File: config.mk
export PLATFORM = asap7
export DESIGN_NAME = csr_hpm_bank
export DESIGN_NICKNAME = d
export VERILOG_FILES = /design/src/rtl/csr_hpm_bank.sv
export SDC_FILE = /design/constraint.sdc
export NUM_CORES = 1
export LEC_CHECK = 0
export BUFFER_PORTS_ARGS = -buffer_cell BUFx2_ASAP7_75t_R
export CORE_ASPECT_RATIO = 0.7
export CORE_MARGIN = 2.5
export CORE_UTILIZATION = 40
export CORNER = TC
export DETAILED_ROUTE_END_ITERATION = 8
export PLACE_DENSITY_LB_ADDON = 0.15
export SLEW_MARGIN = 0
export SYNTH_ARGS = -nofsm -noshare
export SYNTH_HDL_FRONTEND = slang
export SYNTH_SLANG_ARGS = --single-unit
export TNS_END_PERCENT = 5
File: constraint.sdc
# times in ps, capacitances in fF
create_clock -name clock -period 490 [get_ports clock]
set_input_delay 24.5 -clock clock [delete_from_list [all_inputs] [get_ports clock]]
set_output_delay 24.5 -clock clock [all_outputs]
set_load 0.5 [all_outputs]
File: src/rtl/csr_hpm_bank.sv
// Bank of machine-mode hardware performance counters with their event selectors, mcountinhibit,
// mcounteren and user-mode aliases. Define HPM_OVF_IRQ_EN to add sticky overflow flags and ovf_irq.
module csr_hpm_bank #(
   parameter int NUM_COUNTERS = 4,
   parameter int NUM_EVENTS   = 8,
   parameter int CNT_W        = 64
) (
   input  logic                  clock,
   input  logic                  reset,
   input  logic [1:0]            cur_priv,
   input  logic                  csr_en,
   input  logic [1:0]            csr_op,
   input  logic [11:0]           csr_addr,
   input  logic [63:0]           csr_wdata,
   output logic [63:0]           csr_rdata,
   output logic                  csr_trap_ill,
   output logic                  hit,
   input  logic [NUM_EVENTS-1:0] event_in,
   output logic                  ovf_irq
);

   localparam logic [1:0] OP_READ  = 2'd0;
   localparam logic [1:0] OP_WRITE = 2'd1;
   localparam logic [1:0] OP_SET   = 2'd2;
   localparam logic [1:0] OP_CLEAR = 2'd3;
   localparam logic [1:0] PRIV_U   = 2'd0;
   localparam logic [1:0] PRIV_M   = 2'd3;

   logic [CNT_W-1:0]        cnt_q [NUM_COUNTERS];
   logic [CNT_W-1:0]        cnt_d [NUM_COUNTERS];
   logic [7:0]              sel_q [NUM_COUNTERS];
   logic [7:0]              sel_d [NUM_COUNTERS];
   logic [NUM_COUNTERS-1:0] inh_q, inh_d;
   logic [NUM_COUNTERS-1:0] cen_q, cen_d;
`ifdef HPM_OVF_IRQ_EN
   logic [NUM_COUNTERS-1:0] of_q, of_d;
   logic                    ovf_irq_q, ovf_irq_d;
`endif

   logic [4:0]              idx;
   logic [4:0]              ci;
   logic                    impl;
   logic                    is_cen, is_inh, is_evt, is_mcnt, is_ucnt;
   logic [31:0]             cen_full, inh_full;
   logic [CNT_W-1:0]        cur_cnt;
   logic [7:0]              cur_sel;
   logic                    cur_of;
   logic [63:0]             rdata;
   logic [63:0]             wval;
   logic                    we;
   logic [NUM_COUNTERS-1:0] inc;
   logic [NUM_COUNTERS-1:0] sel_hit;

   // Selector values 0 and above NUM_EVENTS match no event line.
   function automatic logic evt_fires(input logic [7:0] sel, input logic [NUM_EVENTS-1:0] ev);
      logic f;
      f = 1'b0;
      for (int j = 0; j < NUM_EVENTS; j++) begin
         f = f | ((sel == 8'(j + 1)) & ev[j]);
      end
      return f;
   endfunction

   assign idx      = csr_addr[4:0];
   assign ci       = idx - 5'd3;
   assign impl     = (idx >= 5'd3) && ({1'b0, idx} < 6'(3 + NUM_COUNTERS));
   assign is_cen   = (csr_addr == 12'h306);
   assign is_inh   = (csr_addr == 12'h320);
   assign is_evt   = (csr_addr[11:5] == 7'h19) && (idx >= 5'd3);
   assign is_mcnt  = (csr_addr[11:5] == 7'h58) && (idx >= 5'd3);
   assign is_ucnt  = (csr_addr[11:5] == 7'h60) && (idx >= 5'd3);
   assign hit      = is_cen | is_inh | is_evt | is_mcnt | is_ucnt;
   assign cen_full = 32'({cen_q, 3'b000});
   assign inh_full = 32'({inh_q, 3'b000});

   // Pick the addressed counter slot; unimplemented slots read as zero.
   always_comb begin
      cur_cnt = {CNT_W{1'b0}};
      cur_sel = 8'd0;
      cur_of  = 1'b0;
      for (int k = 0; k < NUM_COUNTERS; k++) begin
         sel_hit[k] = impl && (ci == 5'(k));
         if (sel_hit[k]) begin
            cur_cnt = cnt_q[k];
            cur_sel = sel_q[k];
`ifdef HPM_OVF_IRQ_EN
            cur_of  = of_q[k];
`else
            cur_of  = 1'b0;
`endif
         end else begin
            cur_cnt = cur_cnt;
         end
      end
   end

   // Read mux.
   always_comb begin
      rdata = 64'd0;
      if (is_cen) begin
         rdata = {32'd0, cen_full};
      end else if (is_inh) begin
         rdata = {32'd0, inh_full};
      end else if (is_evt) begin
         rdata = {cur_of, 55'd0, cur_sel};
      end else if (is_mcnt || is_ucnt) begin
         rdata = 64'(cur_cnt);
      end else begin
         rdata = 64'd0;
      end
   end

   assign csr_rdata    = rdata;
   assign csr_trap_ill = csr_en && hit &&
                         (((cur_priv != PRIV_M) && !is_ucnt) ||
                          ((csr_op != OP_READ) && (csr_addr[11:10] == 2'b11)) ||
                          ((cur_priv == PRIV_U) && is_ucnt && !cen_full[idx]));
   assign we           = csr_en && hit && !csr_trap_ill && (csr_op != OP_READ);

   // Read-modify-write operand.
   always_comb begin
      wval = csr_wdata;
      case (csr_op)
         OP_WRITE: wval = csr_wdata;
         OP_SET:   wval = rdata | csr_wdata;
         OP_CLEAR: wval = rdata & ~csr_wdata;
         default:  wval = csr_wdata;
      endcase
   end

   // Increment enables use the selector and inhibit values held before this edge.
   always_comb begin
      for (int k = 0; k < NUM_COUNTERS; k++) begin
         inc[k] = !inh_q[k] && evt_fires(sel_q[k], event_in);
      end
   end

   // Next state: a CSR write to a counter or selector overrides the same-cycle hardware update.
   always_comb begin
      inh_d = (we && is_inh) ? wval[3 +: NUM_COUNTERS] : inh_q;
      cen_d = (we && is_cen) ? wval[3 +: NUM_COUNTERS] : cen_q;
      for (int k = 0; k < NUM_COUNTERS; k++) begin
         cnt_d[k] = (we && is_mcnt && sel_hit[k]) ? wval[CNT_W-1:0]
                                                  : cnt_q[k] + {{(CNT_W-1){1'b0}}, inc[k]};
         sel_d[k] = (we && is_evt && sel_hit[k]) ? wval[7:0] : sel_q[k];
`ifdef HPM_OVF_IRQ_EN
         if (we && is_evt && sel_hit[k]) begin
            of_d[k] = wval[63];
         end else if (inc[k] && (&cnt_q[k])) begin
            of_d[k] = 1'b1;
         end else begin
            of_d[k] = of_q[k];
         end
`endif
      end
`ifdef HPM_OVF_IRQ_EN
      ovf_irq_d = |of_d;
`endif
   end

   // State registers.
   always_ff @(posedge clock) begin
      if (reset) begin
         for (int k = 0; k < NUM_COUNTERS; k++) begin
            cnt_q[k] <= {CNT_W{1'b0}};
            sel_q[k] <= 8'd0;
         end
         inh_q <= {NUM_COUNTERS{1'b0}};
         cen_q <= {NUM_COUNTERS{1'b0}};
`ifdef HPM_OVF_IRQ_EN
         of_q      <= {NUM_COUNTERS{1'b0}};
         ovf_irq_q <= 1'b0;
`endif
      end else begin
         cnt_q <= cnt_d;
         sel_q <= sel_d;
         inh_q <= inh_d;
         cen_q <= cen_d;
`ifdef HPM_OVF_IRQ_EN
         of_q      <= of_d;
         ovf_irq_q <= ovf_irq_d;
`endif
      end
   end

`ifdef HPM_OVF_IRQ_EN
   assign ovf_irq = ovf_irq_q;
`else
   assign ovf_irq = 1'b0;
`endif

endmodule

==> metrics.csv, run 1 <==
metric,value,unit
status,"finished, final reports clean",
holdPathStages,3,
ys.flop_type,DFFHQNx1,
slowest_delay,74,ps
place_hpwl,9830,microns
clock_latency,94,ps
path_cells,OR4x1 > OR3x1 > OR4x1 > OR3x2 > OR4x1 > OR5x1 > XOR2x2 > OA211x2,
place_congestion,0.657,
start_util,40.5,%
antenna_left,0,
reg2reg_to,cnt_q[61],
synth_seq_area_share,27.4,%
min_to,cnt_q[54],
max_freq,2160,MHz
drv_slew,0,
hold_path.class,in2reg,
fill_cells,3871,
rsz0062_at_grt,no,
io_buffers,156,
dr.pass1.iters,7,
hold_ws,3.83,ps
syn_area,315,sq um
htreeDepth,1,
pwr-share-clk,41.7,%
wl_per_cell,4.44,microns
tightest_slew,184,ps
stdcell_count,2832,
die_y,28.5,microns
yosys.area.top_type,DFFHQNx1,
critPathKind,reg2reg,
rows,86,
setup_viol,0,
drt_wl_total,12600,microns
nets,2696,
cts_setup_buffers,0,
relSlewSlack,42.4,%
ff2ff_setup_slack,27,ps
drive_gt1_share,36.2,%
drv_cap,0,
grtUsageTotal,13.0,%
vdd_drop_max,2.61,mV
syn-num-nets,2593,
internal_power,1.05,mW
final_util,43.4,%
ff_latch_area,86.3,sq um
finalSetupTns,0,ps
powerDensity,4230,nW/um^2
core_area,777,sq um
power.switching,0.375,mW
cp_data_arrival_time,542,ps
comb_power_share,8.3,%
min_from,csr_wdata[54],
drt_iter0_markers,874,
grt_max_degree,66,
syn_inst,2502,
dieArea,1100,sq um
r2r_start,cnt_q[23],
avgSynthCellArea,0.126,sq um
cts_sinks,296,
fin_skew,9.96,ps
r2r_cells,8,
clkTransAtPathRegs,18,ps
period_minus_slack,463,ps
insertedDiodeCount,0,
vias,29000,
area_delta_synth_final,7.16,%
final_hold_viol_count,0,
viasPerCell,10.2,
cp_common_cell,OR4x1,
leakagePower,330,nW
critical-path-slowest-cell,OR4x1,
dpl.cell_count,2766,
cts_tree,done,
power.share.switching,26.2,%
drc,0,
grt.overflow.total,0,
synth.distinct_cells,40,
grt_pass1_vias,23200,
netlist_top_cells_count,"296 x DFFHQNx1, 195 x OR3x1, 194 x BUFx2",
cts_buffers,18,
synth_top_area_share,27.4,%
startpoint_type,register,
fin_crit_sh,94.5,%
die_w,38.5,microns
grt_pass1_wl,16800,microns
synth_seq_cells,296,
async_flop_share,0,%
yosys_warnings,1,
crit_path_max_fanout,11,
yosysMostFrequentCell,DFFHQNx1,
end_kind,register,
pin_count,158,
multi_input_area,210,sq um
worstPathRequired,569,ps
yosys-top-cells-area,"DFFHQNx1 27%, XOR2x2 5.8%, OR3x1 5.4%",
p_seq_share,50.0,%
cts_buffer_depth,3,
cts_root_buf,BUFx8,
## kinds of logic after synthesis
kind of cell              count (synthesis)  share of synthesized area (%)
and+or+nand+nor                        1039                           31.0
AOI/OAI and AO/OA                       716                           28.0
buffers and inverters                   303                           6.08
DFF                                     296                           27.4
xor gates and xnor gates                147                           7.49
other                                     1                         0.0139
## stage by stage
| step | cell area [sq um] | power (mW) | worst slack (ps) |
|---|---|---|---|
| final | 338 | 1.43 | 26.9 |
| after global routing | 338 | 1.45 | 19.0 |
| after CTS | 338 | 1.42 | 32.0 |
| after detailed placement | 327 | 0.852 | 30.7 |
| after global placement | 327 | 0.852 | 31.6 |
| after floorplan | 315 | 0.808 | 22.8 |
## layout by cell type (no fill, tap or decap), types with 3 or more instances in the layout
| cell type | synthesis | layout |
|---|---|---|
| OA222x2 | 65 | 65 |
| OAI21x1 | 111 | 111 |
| BUFx10 | 0 | 5 |
| AO221x1 | 11 | 11 |
| AND4x1 | 42 | 42 |
| NOR3x1 | 8 | 8 |
| OA22x2 | 8 | 8 |
| NOR2x1 | 108 | 108 |
| AOI221x1 | 5 | 5 |
| BUFx3 | 1 | 70 |
| OA211x2 | 49 | 49 |
| DFFHQNx1 | 296 | 296 |
| OA21x2 | 112 | 112 |
| XOR2x2 | 113 | 113 |
| AOI211x1 | 12 | 12 |
| OAI22x1 | 44 | 44 |
| AND3x1 | 85 | 85 |
| AOI21x1 | 74 | 74 |
| AND2x2 | 147 | 147 |
| AND5x1 | 11 | 11 |
| INVx1 | 106 | 105 |
| AOI22x1 | 17 | 17 |
| AO22x1 | 64 | 64 |
| OR4x1 | 166 | 166 |
| BUFx6f | 2 | 17 |
| NAND3x1 | 3 | 3 |
| NAND2x1 | 89 | 89 |
| OR5x1 | 86 | 86 |
| BUFx8 | 0 | 3 |
| OR2x2 | 98 | 98 |
| XNOR2x2 | 32 | 32 |
| BUFx16f | 0 | 16 |
| AO32x1 | 38 | 38 |
| OR3x1 | 195 | 195 |
| AO21x1 | 96 | 96 |
| AO211x2 | 5 | 5 |
| BUFx2 | 194 | 191 |
## layer usage
metal / part of all wire [%] / GRT usage (%) / routed length, microns
M7: 0 / 0 / 0
M6: 0.17 / 0 / 22
M5: 3.4 / 2.35 / 431
M4: 20 / 9.34 / 2470
M3: 39 / 21.0 / 4870
M2: 38 / 31.4 / 4790
## power by group through the flow
| stage | Clock [mW] | Sequential [mW] | Combinational [mW] |
|---|---|---|---|
| 2_1_floorplan | 0 | 0.741 | 0.0671 |
| 3_3_place_gp | 0 | 0.741 | 0.111 |
| 3_5_place_dp | 0 | 0.741 | 0.111 |
| 4_1_cts | 0.590 | 0.716 | 0.117 |
| 5_1_grt | 0.611 | 0.713 | 0.122 |
| 6_report | 0.596 | 0.714 | 0.119 |
## sequential cells by signal (all words and copies together), names as in the netlist
signal  cells
inh_q       4
cnt_q     256
cen_q       4
sel_q      32
## what timing repair did
action,in CTS,in global routing
hold endpoints to repair,69,0
resized for setup,0,0
endpoints found under the setup margin,0,0
hold buffers,35,0
## worst max-delay path: cells and delay by family, from the launching register on
kind	cells	cell delay, ps
simple gates	6	321
flops	1	64
xor+xnor	1	35
compound gates	1	25
## worst max-delay path by stage
stage / from / endpoint / slack [ps] / cells past startpoint
after floorplan: cnt_q[10] / cnt_q[45] / 23 / 11
after global placement: cnt_q[15] / cnt_q[61] / 32 / 8
after detailed placement: cnt_q[15] / cnt_q[61] / 31 / 8
after CTS: cnt_q[15] / cnt_q[61] / 32 / 8
after global routing: cnt_q[15] / cnt_q[57] / 19 / 8
final: cnt_q[23] / cnt_q[61] / 27 / 8
## cell type report
class                   instances  area share [%]
inverters                     106            1.39
flip-flops and latches        296            25.6
multi-input cells            1902            62.1
clock buffers                  25            2.06
well taps                     216            1.87
tie cells                       1          0.0130
repair buffers                280            6.79
clock inverters                 6           0.259
(Power assumes the default switching activity.)
==> run 2, diff against run 1 <==
- SETUP_SLACK_MARGIN: default -> 40.0
==> run 2 against run 1 <==
  * Non-clock buffer count increased by 5
  * Via count decreased by 0.29%
  * Combinational power about the same
  * Clock skew increased by 0.070 ps
  * Register-to-register slack improved by 9.9 ps
  * Global-route usage decreased by 0.059 points
  * Sequential share of layout area about the same
  * Largest cell class unchanged
==> metrics.csv, run 2 (synthesized netlist as in run 1, its figures left out) <==
metric,value,unit
status,"finished, final reports clean",
rows,86,
most-common-layout-cells,"296 x DFFHQNx1, 195 x OR3x1, 195 x BUFx2, 165 x OR4x1, 147 x AND2x2",
insertedDiodeCount,0,
drt_wl_total,12500,microns
crit_path_max_fanout,16,
wl_per_cell,4.41,microns
power.switching,0.367,mW
fin_skew,10.0,ps
finalSetupTns,0,ps
reg_top3,"cnt_q (256), sel_q (32)",
htreeDepth,1,
clock_latency,95,ps
grt.overflow.total,0,
cts_buffers,18,
power.share.switching,25.4,%
cts_tree,done,
grt_pass1_vias,23300,
vdd_drop_max,2.48,mV
ff2ff_setup_slack,37,ps
cts_root_buf,BUFx8,
die_y,28.5,microns
reg2reg_to,cnt_q[101],
antenna_left,0,
vias,28900,
cts_sinks,296,
max_freq,2210,MHz
grtUsageTotal,12.9,%
worstPathRequired,561,ps
comb_power_share,8.3,%
grt_pass1_wl,16800,microns
period_minus_slack,453,ps
leakagePower,331,nW
drive_gt1_share,36.4,%
fin_crit_sh,92.5,%
relSlewSlack,35.6,%
powerDensity,4270,nW/um^2
grt_max_degree,72,
tightest_slew,206,ps
critPathKind,reg2reg,
start_util,40.5,%
nets,2701,
dieArea,1100,sq um
r2r_cells,8,
setup_viol,0,
final_common_cell,DFFHQNx1,
pwr-share-clk,42.2,%
place_congestion,0.632,
p_seq_share,49.5,%
place_hpwl,9620,microns
internal_power,1.08,mW
clkTransAtPathRegs,19,ps
drc,0,
power,1.44,mW
largest_register,cnt_q,
io_buffers,156,
pin_count,158,
rsz0062_at_grt,yes,
die_w,38.5,microns
drv_slew,0,
min_to,cen_q[1],
dr.pass1.iters,4,
min_from,csr_wdata[4],
hold_path.class,in2reg,
core_area,777,sq um
largest_register_ffs,256,
holdPathStages,5,
cp_data_arrival_time,525,ps
cts_buffer_depth,3,
end_kind,register,
drv_cap,0,
drt_iter0_markers,649,
r2r_start,cnt_q[77],
startpoint_type,register,
area_delta_synth_final,7.32,%
viasPerCell,10.2,
final_hold_viol_count,0,
run 2: area by class of cell:
type,count,area [sq um]
clock buffer,28,7.57
fill,3827,439
multi-input combinational,1902,210
clock inverter,4,0.292
sequential,296,86.3
tie,1,0.0437
inverter,106,4.68
tap,216,6.30
timing repair buffer,285,23.3
run 2: routing by layer:
metal  global-route usage [%]  vias up  routed length (microns)
M3                       22.1     3007                     5050
M2                       30.3    15900                     4620
M4                       9.19      349                     2450
M7                          0        -                        0
M6                          0        0                       14
M5                       1.96       12                      375
M1                          -     9648                        -
run 2: through the flow:
| stage | hold WS [ps] | std cells | setup WS [ps] | utilization (%) | instance area (sq um) |
|---|---|---|---|---|---|
| 6_report | 2.86 | 2838 | 36.7 | 43.5 | 338 |
| 5_1_grt | 0.900 | 2838 | 36.5 | 43.5 | 338 |
| 4_1_cts | 0.314 | 2833 | 39.0 | 43.4 | 338 |
| 3_5_place_dp | 56.1 | 2761 | 28.5 | 42.0 | 327 |
| 3_3_place_gp | 56.5 | 2761 | 33.4 | 42.0 | 327 |
| 2_1_floorplan | 38.8 | 2502 | 25.3 | - | 315 |
run 2: timing repair:
item / in CTS / in global routing
hold buffers: 38 / 0
resized for setup: 1 / 1
endpoints found under the setup margin: 3 / 13
setup buffers: 2 / 5
endpoints found under the hold margin: 79 / 0
pin swaps: 1 / 2
run 2: worst max-delay path by stage:
stage / from / endpoint / slack, ps / cells after the start
4_1_cts: cnt_q[76] / cnt_q[101] / 39 / 8
3_3_place_gp: cnt_q[15] / cnt_q[61] / 33 / 8
5_1_grt: cnt_q[77] / cnt_q[101] / 36 / 8
6_report: cnt_q[77] / cnt_q[101] / 37 / 8
2_1_floorplan: cnt_q[10] / cnt_q[45] / 25 / 11
3_5_place_dp: cnt_q[15] / cnt_q[57] / 29 / 8
run 2: power groups by stage:
stage | registers, mW | clock network (mW) | logic, mW
floorplan | 0.741 | 0 | 0.0671
global placement | 0.741 | 0 | 0.111
detailed placement | 0.741 | 0 | 0.111
CTS | 0.717 | 0.605 | 0.116
global route | 0.713 | 0.626 | 0.122
finish | 0.715 | 0.609 | 0.119
run 2: critical path, stage by stage (launching register included):
cell and delay [ps]:
DFFHQNx1 66, OR5x1 57, OR2x2 35, OR4x1 62, OR5x1 69, OR2x4 58, OR4x1 43, AO21x1 24
AOI21x1 11
==> run 3, diff against run 2 <==
- CELL_PAD_IN_SITES_DETAIL_PLACEMENT: default -> 1
- CELL_PAD_IN_SITES_GLOBAL_PLACEMENT: default -> 1
- clock period: 490 -> 500 ps (I/O delays scaled with it)
==> run 3 against run 2 <==
  * Final area about the same
  * Routed wire length up 6.4%
  * Flip-flop and latch count did not move
  * Global-route usage is 0.89 points higher
  * Critical path type unchanged
==> metrics.csv, run 3 (synthesized netlist as in run 1, its figures left out) <==
metric,value,unit
status,"finished, final reports clean",
final_common_cell,DFFHQNx1,
cts_root_buf,BUFx8,
drt_iter0_markers,784,
place_ws,37.7,ps
drt_wl_total,13300,microns
nets,2702,
io_buffers,156,
ff2ff_setup_slack,37,ps
most-common-layout-cells,"296 x DFFHQNx1, 202 x BUFx2, 194 x OR3x1, 165 x OR4x1, 147 x AND2x2",
relSlewSlack,27.3,%
period_minus_slack,463,ps
place_congestion,0.656,
grt_pass1_vias,24400,
vdd_drop_max,1.86,mV
drc,0,
hold_ws,4.41,ps
core_area,777,sq um
cts_tree,done,
start_util,40.5,%
cts_buffers,19,
reg_top3,"cnt_q (256), sel_q (32)",
htreeDepth,1,
pin_count,158,
leakagePower,330,nW
insertedDiodeCount,0,
cp_common_cell,OR3x1,
vias,29400,
cts_sinks,296,
clock_latency,98,ps
drv_cap,0,
powerDensity,4240,nW/um^2
dr.pass1.iters,4,
area_delta_synth_final,7.37,%
hold_path.class,in2reg,
cts_setup_buffers,0,
slowest_delay,76,ps
power,1.43,mW
antenna_left,0,
die_y,28.5,microns
drv_slew,0,
critPathKind,reg2reg,
rsz0062_at_grt,yes,
wl_per_cell,4.69,microns
fin_skew,12.1,ps
cp_data_arrival_time,538,ps
max_freq,2160,MHz
grt_pass1_wl,17900,microns
path_cells,OR5x1 > OR2x2 > OR3x1 > OA22x2 > OR3x1 > OR4x1 > XOR2x2 > OA211x2,
place_hpwl,10200,microns
tightest_slew,233,ps
grt_max_degree,66,
setup_viol,0,
critical-path-slowest-cell,DFFHQNx1,
largest_register_ffs,256,
rows,86,
dieArea,1100,sq um
fin_crit_sh,92.6,%
fin_ws,37.1,ps
die_w,38.5,microns
finalSetupTns,0,ps
final_hold_viol_count,0,
clkTransAtPathRegs,19,ps
largest_register,cnt_q,
worstPathRequired,575,ps
drive_gt1_share,36.5,%
startpoint_type,register,
grt.overflow.total,0,
end_kind,register,
viasPerCell,10.3,
grtUsageTotal,13.8,%
crit_path_max_fanout,10,
cts_buffer_depth,3,
==> run 3: cell types whose count changed in the layout (fill, tap and decap cells not counted), sizes merged <==
cell | before | now
INV | 110 | 113
CKINVDC | 0 | 1
BUF | 313 | 311
==> run 3: repair_timing <==
action / CTS / global route
endpoints found under the hold margin: 112 / 0
gates resized for setup: 0 / 2
setup endpoints to repair: 0 / 10
hold buffers: 45 / 0
==> run 3: power breakdown <==
| part | total [mW] | internal (mW) | leakage, nW | switching [mW] |
|---|---|---|---|---|
| sequential | 0.700 | 0.700 | 64.7 | 0.00000244 |
| combinational | 0.119 | 0.0339 | 253 | 0.0850 |
| clock | 0.614 | 0.318 | 12.6 | 0.296 |
==> run 3: per-stage QoR <==
step / std cells / utilization, % / area, sq um
after floorplan: 2502 / - / 315
final: 2840 / 43.5 / 338
after global routing: 2840 / 43.5 / 338
after detailed placement: 2761 / 42.0 / 327
after CTS: 2840 / 43.5 / 338
after global placement: 2761 / 42.0 / 327
==> run 3: per-layer routing <==
layer | wire [microns] | GRT usage, % | up-vias | share of wire [%]
M7 | 11 | 0.103 | - | 0.083
M6 | 9 | 0 | 4 | 0.068
M5 | 310 | 1.65 | 12 | 2.3
M4 | 2840 | 11.4 | 274 | 21
M3 | 5320 | 23.3 | 2848 | 40
M2 | 4810 | 31.6 | 16600 | 36
M1 | - | - | 9650 | -
==> run 3: final cells by class <==
class	instances	area (sq um)
Sequential cell	296	86.3
Clock inverter	8	1.14
Multi-Input combinational cell	1902	210
Inverter	106	4.68
Timing Repair Buffer	285	23.0
Fill cell	4864	439
Clock buffer	26	7.25
Tap cell	216	6.30
Tie cell	1	0.0437
==> run 3: final timing paths <==
check,cells after the start,endpoint,startpoint
max,8,cnt_q[238],cnt_q[196]
min,5,cnt_q[193],csr_wdata[1]
max reg2reg,8,cnt_q[238],cnt_q[196]
min reg2reg,1,sel_q[5],sel_q[5]
==> run 3: worst max-delay path: cells and delay by family, from the launching register on <==
kind,cells,cell delay (ps)
XOR/XNOR,1,37
flip-flops,1,76
AND/OR/NAND/NOR,5,243
AO/OA/AOI/OAI,2,74
